==> src/rtl/fft_step2_frame_ctrl.sv <==
// Frame sequencer feeding the step-2 FFT pipeline (BF20 -> BF21 -> BF22 -> reorder).
// Defining STALL_STATS_EN adds a saturating stall_cnt output that counts starved RUN cycles.
module fft_step2_frame_ctrl #(
    parameter int BEATS    = 32,
    parameter int PIPE_LAT = 40,
    parameter int FCNT_W   = 8
) (
    input  logic              clk,
    input  logic              rstn,
    input  logic              start,
    input  logic              in_valid,
    input  logic              in_last,
    output logic              in_ready,
    output logic              dp_valid,
    output logic signed [4:0] index_1_re,
    output logic signed [4:0] index_1_im,
    output logic signed [4:0] index_2_re,
    output logic signed [4:0] index_2_im,
    output logic              busy,
    output logic              frame_done,
    output logic              frame_err,
    output logic [FCNT_W-1:0] frame_cnt
`ifdef STALL_STATS_EN
    ,
    output logic [15:0]       stall_cnt
`endif
);

    localparam int BW = $clog2(BEATS);
    localparam int DW = $clog2(PIPE_LAT + 1);

    typedef enum logic [1:0] {
        IDLE  = 2'd0,
        RUN   = 2'd1,
        DRAIN = 2'd2,
        DONE  = 2'd3
    } state_t;

    state_t state_q, state_d;

    logic [BW-1:0]     beat_cnt_q, beat_cnt_d;
    logic [DW-1:0]     drain_cnt_q, drain_cnt_d;
    logic              dp_valid_q, dp_valid_d;
    logic signed [4:0] idx1_re_q, idx1_re_d;
    logic signed [4:0] idx1_im_q, idx1_im_d;
    logic signed [4:0] idx2_re_q, idx2_re_d;
    logic signed [4:0] idx2_im_q, idx2_im_d;
    logic              frame_done_q, frame_done_d;
    logic              frame_err_q, frame_err_d;
    logic [FCNT_W-1:0] frame_cnt_q, frame_cnt_d;

    logic              accept;
    logic              last_beat;
    logic [4:0]        beat_grp;

    assign accept    = in_valid && (state_q == RUN);
    assign last_beat = (beat_cnt_q == BW'(BEATS - 1));
    // Each group of 8 beats shares one BF22 index-2 value.
    assign beat_grp  = 5'(beat_cnt_q >> 3);

    always_comb begin
        state_d      = state_q;
        beat_cnt_d   = beat_cnt_q;
        drain_cnt_d  = drain_cnt_q;
        dp_valid_d   = 1'b0;
        idx1_re_d    = idx1_re_q;
        idx1_im_d    = idx1_im_q;
        idx2_re_d    = idx2_re_q;
        idx2_im_d    = idx2_im_q;
        frame_done_d = 1'b0;
        frame_err_d  = 1'b0;
        frame_cnt_d  = frame_cnt_q;

        case (state_q)
            IDLE: begin
                if (start) begin
                    state_d    = RUN;
                    beat_cnt_d = '0;
                end
            end
            RUN: begin
                if (accept) begin
                    dp_valid_d = 1'b1;
                    idx1_re_d  = $signed({2'b00, beat_cnt_q[2:0]});
                    idx1_im_d  = '0;
                    idx2_re_d  = $signed(beat_grp);
                    idx2_im_d  = $signed(5'd0 - beat_grp);
                    beat_cnt_d = beat_cnt_q + BW'(1);
                    // Either end marker closes the frame; disagreement between them is an error.
                    if (in_last || last_beat) begin
                        state_d     = DRAIN;
                        drain_cnt_d = '0;
                        frame_err_d = in_last ^ last_beat;
                    end
                end
            end
            DRAIN: begin
                if (drain_cnt_q == DW'(PIPE_LAT)) begin
                    state_d = DONE;
                end else begin
                    drain_cnt_d = drain_cnt_q + DW'(1);
                end
            end
            DONE: begin
                frame_done_d = 1'b1;
                frame_cnt_d  = frame_cnt_q + FCNT_W'(1);
                drain_cnt_d  = '0;
                state_d      = IDLE;
            end
            default: begin
                state_d = IDLE;
            end
        endcase
    end

    always_ff @(posedge clk or negedge rstn) begin
        if (!rstn) begin
            state_q      <= IDLE;
            beat_cnt_q   <= '0;
            drain_cnt_q  <= '0;
            dp_valid_q   <= 1'b0;
            idx1_re_q    <= '0;
            idx1_im_q    <= '0;
            idx2_re_q    <= '0;
            idx2_im_q    <= '0;
            frame_done_q <= 1'b0;
            frame_err_q  <= 1'b0;
            frame_cnt_q  <= '0;
        end else begin
            state_q      <= state_d;
            beat_cnt_q   <= beat_cnt_d;
            drain_cnt_q  <= drain_cnt_d;
            dp_valid_q   <= dp_valid_d;
            idx1_re_q    <= idx1_re_d;
            idx1_im_q    <= idx1_im_d;
            idx2_re_q    <= idx2_re_d;
            idx2_im_q    <= idx2_im_d;
            frame_done_q <= frame_done_d;
            frame_err_q  <= frame_err_d;
            frame_cnt_q  <= frame_cnt_d;
        end
    end

`ifdef STALL_STATS_EN
    logic [15:0] stall_cnt_q, stall_cnt_d;

    always_comb begin
        stall_cnt_d = stall_cnt_q;
        if (state_q == IDLE && start) begin
            stall_cnt_d = '0;
        end else if (state_q == RUN && !in_valid && stall_cnt_q != 16'hFFFF) begin
            stall_cnt_d = stall_cnt_q + 16'd1;
        end
    end

    always_ff @(posedge clk or negedge rstn) begin
        if (!rstn) begin
            stall_cnt_q <= '0;
        end else begin
            stall_cnt_q <= stall_cnt_d;
        end
    end

    assign stall_cnt = stall_cnt_q;
`endif

    assign in_ready   = (state_q == RUN);
    assign busy       = (state_q != IDLE);
    assign dp_valid   = dp_valid_q;
    assign index_1_re = idx1_re_q;
    assign index_1_im = idx1_im_q;
    assign index_2_re = idx2_re_q;
    assign index_2_im = idx2_im_q;
    assign frame_done = frame_done_q;
    assign frame_err  = frame_err_q;
    assign frame_cnt  = frame_cnt_q;

endmodule
==> config.mk <==
export PLATFORM = asap7
export DESIGN_NAME = fft_step2_frame_ctrl
export DESIGN_NICKNAME = d
export VERILOG_FILES = /design/src/rtl/fft_step2_frame_ctrl.sv
export SDC_FILE = /design/constraint.sdc
export NUM_CORES = 1
export LEC_CHECK = 0
export BUFFER_PORTS_ARGS = -buffer_cell BUFx2_ASAP7_75t_R
export CORE_ASPECT_RATIO = 1.5
export CORE_MARGIN = 1
export CORE_UTILIZATION = 40
export CORNER = TC
export DETAILED_ROUTE_END_ITERATION = 6
export PLACE_DENSITY = 0.66
export SYNTH_ARGS = -nofsm -noshare
export SYNTH_HDL_FRONTEND = slang
export SYNTH_SLANG_ARGS = --single-unit
==> constraint.sdc <==
# times in ps, capacitances in fF
create_clock -name clk -period 320 [get_ports clk]
set_clock_uncertainty 5 [all_clocks]
set_input_delay 16 -clock clk [delete_from_list [all_inputs] [get_ports clk]]
set_output_delay 16 -clock clk [all_outputs]
set_load 5 [all_outputs]
# Word-level counts from Yosys, hierarchy flattened
# Cells that the tools add are included.
# W data, S select, Z words.
classes:
  add_sub_neg: 4
  eq_ne: 10
  muxes: 18
  bitwise: 1
  n_reduce_logical: 10
op_table:
  columns: ["operator", "count"]
  rows:
  - ["$mux W6", 3]
  - ["$pmux W6 S3", 1]
  - ["$mux W5", 2]
  - ["$pmux W5 S2", 1]
  - ["$add A8 B1 Y8 const B", 1]
  - ["$mux W2", 4]
  - ["$pmux W2 S4", 1]
  - ["$reduce_and A4 Y1", 2]
  - ["$add A6 B1 Y6 const B", 1]
  - ["$eq A6 B6 Y1 const B", 1]
  - ["$mux W1", 6]
  - ["$ne A2 B2 Y1 const B", 3]
  - ["$add A5 B1 Y5 const B", 1]
  - ["$eq A5 B5 Y1 const B", 1]
  - ["$eq A2 B2 Y1 const B", 2]
  - ["$ne A2 B1 Y1 const B", 2]
  - ["$reduce_bool A2 Y1", 2]
  - ["$reduce_and A3 Y1", 1]
  - ["$reduce_bool A3 Y1", 1]
  - ["$sub A1 B2 Y3 const A", 1]
  - ["$eq A2 B1 Y1 const B", 1]
  - ["$logic_not A2 Y1", 1]
  - ["$reduce_and A2 Y1", 1]
  - ["$logic_and A1 B1 Y1", 1]
  - ["2 further kinds", 2]
word_totals:
  reg_bits: 34
  in_bits: 5
  out_inout_bits: 33
  elab_cells: 53

# Logic depth before layout (Yosys ltp)
# Gate-level depths: netlist (run 1).
depth:
  word_depth: 5
  ltp_mapped: 7
  mapped_depth_nobuf: 5

# Least setup slack after synthesis (run 1)
# OpenSTA, ideal clock, no wires.
synth_timing:
  kind: "register to register"
  start: "register beat_cnt_q[0]"
  end: "register drain_cnt_q[4]"
  setup_time_ps: 8.6
  arrival_time_ps: 247.0
  t_required_ps: 306.4
  slack_ps: 59.3
  path_stages_with_launch: 5
  n_path_buf: 0
  synth_period_minus_slack_ps: 260.7
  path_cell_list: "DFFASRHQNx1 OR4x1 OR4x1 OA211x2 AO221x2"
synth_between:
  elab_chain_len: 4
synth_rtl:
  columns: ["item", "line", "rtl"]
  rows:
  - ["start, declared", "41", "logic [BW-1:0] beat_cnt_q, beat_cnt_d;"]
  - ["start signal, assigned", "131", "beat_cnt_q <= beat_cnt_d;"]
  - ["$eq A5 B5 Y1", "57", "assign last_beat = (beat_cnt_q == BW'(BEATS - 1));"]
  - ["$logic_or A1 B1 Y1", "90", "if (in_last || last_beat) begin"]
  - ["$ne A2 B1 Y1 (no source line)", null, null]
  - ["$reduce_and A4 Y1 (no source line)", null, null]
  - ["end signal, assigned", "132", "drain_cnt_q <= drain_cnt_d;"]
  - ["end, declared", "42", "logic [DW-1:0] drain_cnt_q, drain_cnt_d;"]
# No other way between the ends.
# A chain may end at the register's enable or synchronous reset.

# Final worst setup path (run 1)
layout_timing:
  start: "register state_q[1]"
  end: "register idx2_im_q[0], in the netlist index_2_im[0]"
layout_between:
  elab_chain_len: 3
layout_rtl:
  columns: ["item", "line", "rtl"]
  rows:
  - ["start, declared", "39", "state_t state_q, state_d;"]
  - ["start signal, assigned", "130", "state_q <= state_d;"]
  - ["$eq A2 B1 Y1 (*)", "56, 74", null]
  - ["$logic_and A1 B1 Y1", "56", "assign accept = in_valid && (state_q == RUN);"]
  - ["$reduce_and A2 Y1 (no source line) (*)", null, null]
  - ["end signal, assigned", "137", "idx2_im_q <= idx2_im_d;"]
  - ["end, declared", "47", "logic signed [4:0] idx2_im_q, idx2_im_d;"]
# Mark *: on every way between the ends. The rest lies on a longest branch, timed or not.

==> results_dict.tcl, run 1 <==
set metrics [dict create \
    r2r-start "state_q[1]" \
    ir_worst_vdd_mv 2.838 \
    grt_use_total_pct 5.340 \
    die-area_um2 98.05 \
    cts-htree-levels 2 \
    cp-endpoint "index_2_im[0]" \
    synth-xor-area-share_pct 5.238 \
    rsz0062_at_grt "no" \
    nFillCells 362 \
    final-hold-violation-count 0 \
    postCtsSetupBuffers 0 \
    grt_first_pass_wirelength_um 668 \
    cts.sink_count 31 \
    route.detailed.wl_per_inst_um 1.320 \
    io_pins 38 \
    ys_ff_latch 31 \
    dr_wl_m4_um 35 \
    antennaDiodeCount 0 \
    cp_data_required_time_ps 349 \
    synth_compound_area_share_pct 16.77 \
    setup_slack_ps 37.21 \
    portBuffers 27 \
    place_congestion 0.5238 \
    yosys.area_share.simple_pct 17.66 \
    drt_first_iter_violations 63 \
    cts_tree "done" \
    cts_resized 0 \
    hold_path.class "in2async" \
    clk_latency_ps 50 \
    synth.yosys.warnings 1 \
    drc 0 \
    fin_crit_sh_pct 88.37 \
    synthCells 177 \
    routed_wl_um 408 \
    maxSlewHeadroom_pct 58.90 \
    cp-start-kind "flop" \
    yosys.area_share.adder_pct 0 \
    cts_buffers 5 \
    cts.path.max_buffers 2 \
    r2r_end "index_2_im[0]" \
    fin_area_um2 30.55 \
    tightest_slew_ps 131.5 \
    dr.pass1.iters 2 \
    fin_util_pct 50.73 \
    fin_setup_tns_ps 0 \
    yosysSeqAreaShare_pct 47.44 \
    synth_comb_area_leader "simple AND/OR/NAND/NOR gates" \
    chipHeight_um 11.64 \
    dp_hpwl_um 318.5 \
    place_ws_ps 43.00 \
    path_clk_slew_ps 29 \
    critPathMaxFanout 15 \
    finalSetupViolations 0 \
    maxCapViolations 0 \
    finalMaxSlewViolations 0 \
    drt.antenna.violating_nets 0 \
    grt_max_degree 32 \
    core.rowCount 35 \
    via_per_inst 5.311 \
    end_kind "flop" \
    arrival_ps 312 \
    die_x_um 8.425 \
    fmax_mhz 3536 \
    netlist_area_um2 24.77 \
    start_util_pct 41.14 \
    holdWs_ps 8.883 \
    grt-ovfl-total 0 \
    status "finished clean" \
    hold_buffers 4 \
    top_layer_used "M5" \
    power_density_nw_per_um2 18190 \
    vias 1641 \
    postSynthAreaPerCell_um2 0.1399 \
    post_dp_cell_area_um2 29.28 \
    finalCriticalPeriod_ps 282.8 \
    r2r_slack_ps 37 \
    crit_type "reg2reg" \
    ys_types 29 \
    m3_length_um 208 \
    leakage_nw 19.74 \
    wl_m2_um 140 \
    final_nets 243 \
    drive_above_1_share_pct 33.89 \
    grt_pass1_vias 1555 \
    cts_root_buf "BUFx2" \
    syn2layout_area_growth_pct 23.31 \
    setup.worst_path.start "state_q[1]" \
    core-area_um2 60.22 \
    rr_worst_depth 6 \
]
-- cell usage after synthesis --
master / count / area (µm²)
BUFx6f: 1 / 0.1458
AO32x1: 1 / 0.1166
AO21x1: 6 / 0.5249
INVx1: 32 / 1.400
OA211x2: 8 / 0.9331
AO221x2: 3 / 0.4811
AND5x1: 2 / 0.2333
OR4x1: 5 / 0.5103
TIELOx1: 1 / 0.04374
OA21x2: 7 / 0.7144
INVx2: 1 / 0.05832
OAI22x1: 4 / 0.5832
DFFASRHQNx1: 31 / 11.75
XNOR2x2: 7 / 1.123
NOR3x1: 1 / 0.1604
OAI21x1: 3 / 0.3499
NAND2x1: 12 / 1.050
TIEHIx1: 1 / 0.04374
NOR2x1: 2 / 0.1750
AND2x2: 9 / 0.7873
BUFx2: 17 / 1.239
OR2x2: 1 / 0.08748
OR5x1: 2 / 0.2333
OR3x1: 5 / 0.4374
BUFx3: 3 / 0.2624
XNOR2x1: 1 / 0.1750
AOI21x1: 2 / 0.2333
AND3x1: 8 / 0.6998
OA31x2: 1 / 0.2187
-- critical path, cell delays in order (launching register included) --
cell and delay, ps:
DFFASRHQNx1 69, BUFx3 34, INVx1 16, OR3x1 44, INVx2 44, NAND2x1 28, OA21x2 25
-- layout make-up --
class                   instances  area [µm²]  share of cell area (%)
inverters                      33       1.458                   4.773
multi-input cells              90       9.827                   32.17
tie cells                      41       1.793                   5.871
clock buffers                   8      0.9769                   3.198
repair buffers                 36       2.697                   8.831
well taps                      70       2.041                   6.683
flip-flops and latches         31       11.75                   38.47
-- logic make-up after synthesis --
family | after synthesis
AO/OA/AOI/OAI | 35
XOR/XNOR | 8
buffers and inverters | 54
flip-flops | 31
other | 2
AND/OR/NAND/NOR | 47
-- through the flow --
stage	instances	power (mW)
2_1_floorplan	216	0.4164
3_3_place_gp	297	0.4649
3_5_place_dp	297	0.4670
4_1_cts	309	0.5603
5_1_grt	309	0.5760
6_report	309	0.5557
-- flip-flops by register name (all words and copies together), names as in the netlist --
signal       count
frame_cnt        8
drain_cnt_q      6
beat_cnt_q       5
index_1_re       3
index_2_im       3
state_q          2
dp_valid         1
frame_done       1
frame_err        1
index_2_re       1
-- report_power, final --
part | switching [mW] | internal, mW
sequential | 0.0276 | 0.147
combinational | 0.172 | 0.117
clock | 0.0382 | 0.0549
total | 0.237 | 0.318
-- worst min path at each step --
stage / end / from / cells past startpoint
6_report: dp_valid / rstn / 3
3_5_place_dp: dp_valid / rstn / 1
2_1_floorplan: beat_cnt_q[0] / rstn / 0
4_1_cts: dp_valid / rstn / 3
3_3_place_gp: index_1_re[1] / rstn / 1
5_1_grt: frame_err / in_last / 4
-- per-layer routing --
metal	vias up	global-route usage [%]
M7	-	0
M6	0	0
M5	0	2.633
M4	23	2.394
M3	77	10.75
M2	895	10.53
M1	646	-
-- cells in the final DEF, fill, tap and decap left out, drive strengths merged --
cell       netlist  final
AND2             9      9
AND3             8      8
AND5             2      2
AO21             6      6
AO221            3      3
AO32             1      1
AOI21            2      2
BUF             21     44
DFFASRHQN       31     31
INV             33     33
NAND2           12     12
NOR2             2      2
NOR3             1      1
OA21             7      7
OA211            8      8
OA31             1      1
OAI21            3      3
OAI22            4      4
OR2              1      1
OR3              5      5
OR4              5      5
OR5              2      2
TIEHI            1     31
TIELO            1     10
XNOR2            8      8
(Power assumes the default switching activity.)
==> run 2: changes to the inputs <==
- BUFFER_PORTS_ARGS: -buffer_cell BUFx2_ASAP7_75t_R -> not set
- CTS_CLUSTER_SIZE: not set -> 40
- DONT_BUFFER_PORTS: not set -> 1
- PLACE_DENSITY: 0.66 -> 0.61
==> run 2 against run 1 <==
Against the previous run: clock power decreased by 15%; non-clock buffer count decreased by 24; worst setup slack improved by 3.1 ps; wire length increased by 2.2%; die area unchanged; maximum frequency increased by 1.1%; hold slack got worse by 4.0 ps; cell count decreased by 7.8%; sequential cell count unchanged; design area decreased by 6.3%; core utilization decreased by 3.2 points; via count decreased by 5.1%; largest power group unchanged; highest routed layer unchanged.
==> results_dict.tcl, run 2 (same netlist as run 1, synthesis figures left out) <==
set metrics [dict create \
    dp_hpwl_um 310.8 \
    chipHeight_um 11.64 \
    path_clk_slew_ps 31 \
    vias 1557 \
    final-hold-violation-count 0 \
    combinationalPowerShare_pct 50.2 \
    drc 0 \
    finalMaxSlewViolations 0 \
    cts_buffers 5 \
    core.rowCount 35 \
    worstHoldStart "in_valid" \
    die_x_um 8.425 \
    die-area_um2 98.05 \
    power_density_nw_per_um2 17710 \
    dr.pass1.iters 2 \
    nFillCells 352 \
    place_ws_ps 43.59 \
    status "finished clean" \
    largest_register_ffs 8 \
    finalSetupViolations 0 \
    r2r_end "index_2_im[0]" \
    maxCapViolations 0 \
    busiest_layer "M3" \
    tightest_slew_ps 143.3 \
    crit_type "reg2reg" \
    io_pins 38 \
    switching_share_pct 45.41 \
    fmax_mhz 3576 \
    grt_use_total_pct 5.640 \
    multiInputGateArea_um2 9.827 \
    holdWs_ps 4.836 \
    grt_first_pass_wirelength_um 689 \
    switchingPower_uw 230.2 \
    grt_use_m3_pct 12.21 \
    m2_usage_pct 10.76 \
    start_util_pct 41.14 \
    fin_crit_sh_pct 87.40 \
    setup_slack_ps 40.33 \
    route.detailed.wl_per_inst_um 1.463 \
    rsz0062_at_grt "no" \
    fin_util_pct 47.55 \
    seqCellArea_um2 11.75 \
    maxSlewHeadroom_pct 55.23 \
    final_nets 219 \
    grt-ovfl-total 0 \
    end_kind "flop" \
    final_cell_mix "INVx1 (32), DFFASRHQNx1 (31), TIEHIx1 (31)" \
    drt.antenna.violating_nets 0 \
    routed_wl_um 417 \
    seqPwrFrac_pct 34.2 \
    cts.path.max_buffers 2 \
    r2r-start "state_q[1]" \
    arrival_ps 308 \
    antennaDiodeCount 0 \
    rr_worst_depth 6 \
    hold_path.class "in2reg" \
    core-area_um2 60.22 \
    drt_first_iter_violations 23 \
    via_per_inst 5.463 \
    min_to "beat_cnt_q[4]" \
    cp_data_required_time_ps 349 \
    cts.sink_count 31 \
    m4_usage_pct 2.264 \
    portBuffers 0 \
    hold_path_depth 3 \
    postCtsSetupBuffers 0 \
    drive_above_1_share_pct 26.51 \
    cts_tree "done" \
    ir_worst_vdd_mv 3.349 \
    grt_max_degree 32 \
    cp-start-kind "flop" \
    leakage_nw 17.43 \
    p_clk_share_pct 15.7 \
    syn2layout_area_growth_pct 15.60 \
    r2r_slack_ps 40 \
    internal_power_uw 276.8 \
    cts-htree-levels 2 \
    clk_latency_ps 50 \
    fin_setup_tns_ps 0 \
    layout_commonest_cell "INVx1" \
    grt_pass1_vias 1502 \
    critPathMaxFanout 15 \
    place_congestion 0.4892 \
    finalCriticalPeriod_ps 279.7 \
    cts_root_buf "BUFx2" \
]
==> run 2: worst max path at each step <==
| stage | start | end | slack [ps] | depth (start not counted) |
|---|---|---|---|---|
| after detailed placement | state_q[1] | index_2_im[0] | 44 | 6 |
| after CTS | state_q[1] | index_2_im[0] | 41 | 6 |
| final | state_q[1] | index_2_im[0] | 40 | 6 |
| after floorplan | beat_cnt_q[0] | drain_cnt_q[4] | 59 | 4 |
| after global placement | beat_cnt_q[3] | drain_cnt_q[5] | 48 | 4 |
| after global routing | state_q[1] | index_2_im[0] | 28 | 6 |
==> run 2: final cells by class <==
type,count,share of cell area (%)
flip-flops and latches,31,41.04
multi-input cells,90,34.32
well taps,70,7.128
tie cells,41,6.263
inverters,33,5.092
repair buffers,12,3.310
clock buffers,7,2.597
clock inverters,1,0.2546
==> run 2: critical path, cell delays in order, from the launching register on <==
cell and delay [ps]:
DFFASRHQNx1 65, BUFx3 33, INVx1 17, OR3x1 44, INVx2 44, NAND2x1 28
OA21x2 26
==> run 2: timing repair <==
item,CTS,global route
setup endpoints to repair,0,0
hold buffers,7,0
endpoints found under the hold margin,36,0
resized for setup,0,0
==> run 2: per-stage QoR <==
| step | cells | instance area (µm²) | power, mW |
|---|---|---|---|
| floorplan | 216 | 26.48 | 0.4164 |
| global placement | 270 | 27.31 | 0.4265 |
| detailed placement | 270 | 27.31 | 0.4280 |
| CTS | 285 | 28.64 | 0.5115 |
| global route | 285 | 28.64 | 0.5274 |
| finish | 285 | 28.64 | 0.5070 |
==> run 2: power groups by stage <==
stage | sequential, mW | combinational (mW) | clock (mW)
3_3_place_gp | 0.177 | 0.250 | 0
4_1_cts | 0.174 | 0.257 | 0.0811
5_1_grt | 0.176 | 0.267 | 0.0841
6_report | 0.173 | 0.254 | 0.0794
3_5_place_dp | 0.177 | 0.251 | 0
2_1_floorplan | 0.175 | 0.242 | 0
==> run 2: routing by layer <==
metal	part of all wire, %	wire length, µm
M7	0	0
M6	0	0
M5	4.8	20
M4	8.2	34
M3	54	227
M2	33	136
==> run 3: changes to the inputs <==
- CORE_ASPECT_RATIO: 1.5 -> 0.75
==> run 3 against run 2 <==
Against the previous run: maximum frequency up 1.7%; via count is 2.6% higher; register-to-register slack improved by 5 ps; power increased by 0.38%; core utilization up 0.47 points; highest routed layer unchanged; design area decreased by 2.0%; worst setup slack improved by 4.6 ps.
==> results_dict.tcl, run 3 (same netlist as run 1, synthesis figures left out) <==
set metrics [dict create \
    fin_crit_sh_pct 85.97 \
    hold_path.class "in2reg" \
    path_depth 4 \
    chipHeight_um 8.815 \
    antennaDiodeCount 0 \
    arrival_ps 305 \
    setup_slack_ps 44.89 \
    min_to "beat_cnt_q[1]" \
    cts_root_buf "BUFx2" \
    grt_use_total_pct 5.585 \
    path_clk_slew_ps 31 \
    vias 1597 \
    end_kind "flop" \
    critPathMaxFanout 7 \
    core.rowCount 24 \
    postCtsSetupBuffers 0 \
    power_density_nw_per_um2 18130 \
    holdWs_ps 5.763 \
    via_per_inst 6.049 \
    final-hold-violation-count 0 \
    cts.path.max_buffers 2 \
    crit_slowest_cell "DFFASRHQNx1" \
    final_cell_mix "INVx1 (32), DFFASRHQNx1 (31), TIEHIx1 (31)" \
    crit_family "simple AND/OR/NAND/NOR gates" \
    place_congestion 0.5047 \
    rsz0062_at_grt "no" \
    slowest_delay_ps 84 \
    start_util_pct 42.39 \
    clk_latency_ps 50 \
    r2r_slack_ps 45 \
    rr_worst_depth 4 \
    core-area_um2 58.44 \
    path_common_cell "OR3x1" \
    final_nets 220 \
    power_uw 508.9 \
    grt_max_degree 32 \
    r2r-start "state_q[1]" \
    portBuffers 0 \
    cp-start-kind "flop" \
    cts_resized 0 \
    grt_first_pass_wirelength_um 685 \
    grt_pass1_vias 1426 \
    crit_buf_inv 0 \
    cts_buffers 5 \
    place_ws_ps 51.00 \
    r2r_end "frame_cnt[6]" \
    drt.antenna.violating_nets 0 \
    crit_type "reg2reg" \
    hold_path_depth 3 \
    grt-ovfl-total 0 \
    hold_buffers 7 \
    leakage_nw 17.50 \
    finalCriticalPeriod_ps 275.1 \
    routed_wl_um 421 \
    route.detailed.wl_per_inst_um 1.595 \
    cts.sink_count 31 \
    finalMaxSlewViolations 0 \
    ir_worst_vdd_mv 3.898 \
    syn2layout_area_growth_pct 13.30 \
    drt_first_iter_violations 54 \
    die_x_um 11.09 \
    maxCapViolations 0 \
    nFillCells 321 \
    maxSlewHeadroom_pct 55.12 \
    fmax_mhz 3635 \
    drive_above_1_share_pct 26.85 \
    cp_data_required_time_ps 350 \
    drc 0 \
    fin_setup_tns_ps 0 \
    finalSetupViolations 0 \
    m3_length_um 170 \
    dr_wl_m4_um 47 \
    cts-htree-levels 2 \
    largest_register_ffs 8 \
    tightest_slew_ps 143.6 \
    cts_tree "done" \
    io_pins 38 \
    layout_commonest_cell "INVx1" \
    dp_hpwl_um 303.6 \
    worstHoldStart "in_valid" \
    path_cells "OR4x1 -> OR3x1 -> OR3x1 -> XNOR2x2" \
    wl_m2_um 188 \
    dr.pass1.iters 3 \
    die-area_um2 97.72 \
    status "finished clean" \
]
==> run 3: worst max-delay path by stage <==
| stage | start | to | slack (ps) |
|---|---|---|---|
| 2_1_floorplan | beat_cnt_q[0] | drain_cnt_q[4] | 59 |
| 3_3_place_gp | beat_cnt_q[3] | drain_cnt_q[4] | 51 |
| 3_5_place_dp | beat_cnt_q[3] | drain_cnt_q[1] | 51 |
| 4_1_cts | state_q[1] | frame_cnt[6] | 46 |
| 5_1_grt | state_q[1] | index_2_im[0] | 33 |
| 6_report | state_q[1] | frame_cnt[6] | 45 |
==> run 3: worst register-to-register path: stages, from the launching register on <==
cell         delay, ps
DFFASRHQNx1         84
OR4x1               56
OR3x1               47
OR3x1               39
XNOR2x2             30
==> run 3: per-stage QoR <==
stage / cell area (µm²) / util, % / cells
3_5_place_dp: 26.67 / 45.63 / 248
6_report: 28.07 / 48.03 / 264
3_3_place_gp: 26.67 / 45.63 / 248
2_1_floorplan: 26.48 / - / 216
5_1_grt: 28.07 / 48.03 / 264
4_1_cts: 27.99 / 47.90 / 263
==> run 3: report_power, final <==
group / internal (mW) / switching (mW) / leakage [nW] / total, mW
Sequential: 0.147 / 0.0294 / 4.95 / 0.176
Clock: 0.0406 / 0.0403 / 0.964 / 0.0809
Combinational: 0.0898 / 0.162 / 11.6 / 0.252
Total: 0.277 / 0.232 / 17.5 / 0.509
==> run 3: layout make-up <==
cell class                      count  area, µm²  area share (%)
Tie cell                           41      1.793           6.390
Multi-Input combinational cell     90      9.827           35.01
Clock buffer                        7     0.7436           2.649
Tap cell                           48      1.400           4.987
Clock inverter                      1    0.07290          0.2597
Sequential cell                    31      11.75           41.87
Timing Repair Buffer               13      1.021           3.636
Inverter                           33      1.458           5.195
==> run 3: routing by layer <==
layer,vias up,part of all wire (%),track usage (%)
M1,600,-,-
M2,870,45,14.83
M3,101,40,8.263
M4,26,11,2.967
M5,0,3.6,1.750
M6,0,0,0
M7,-,0,0
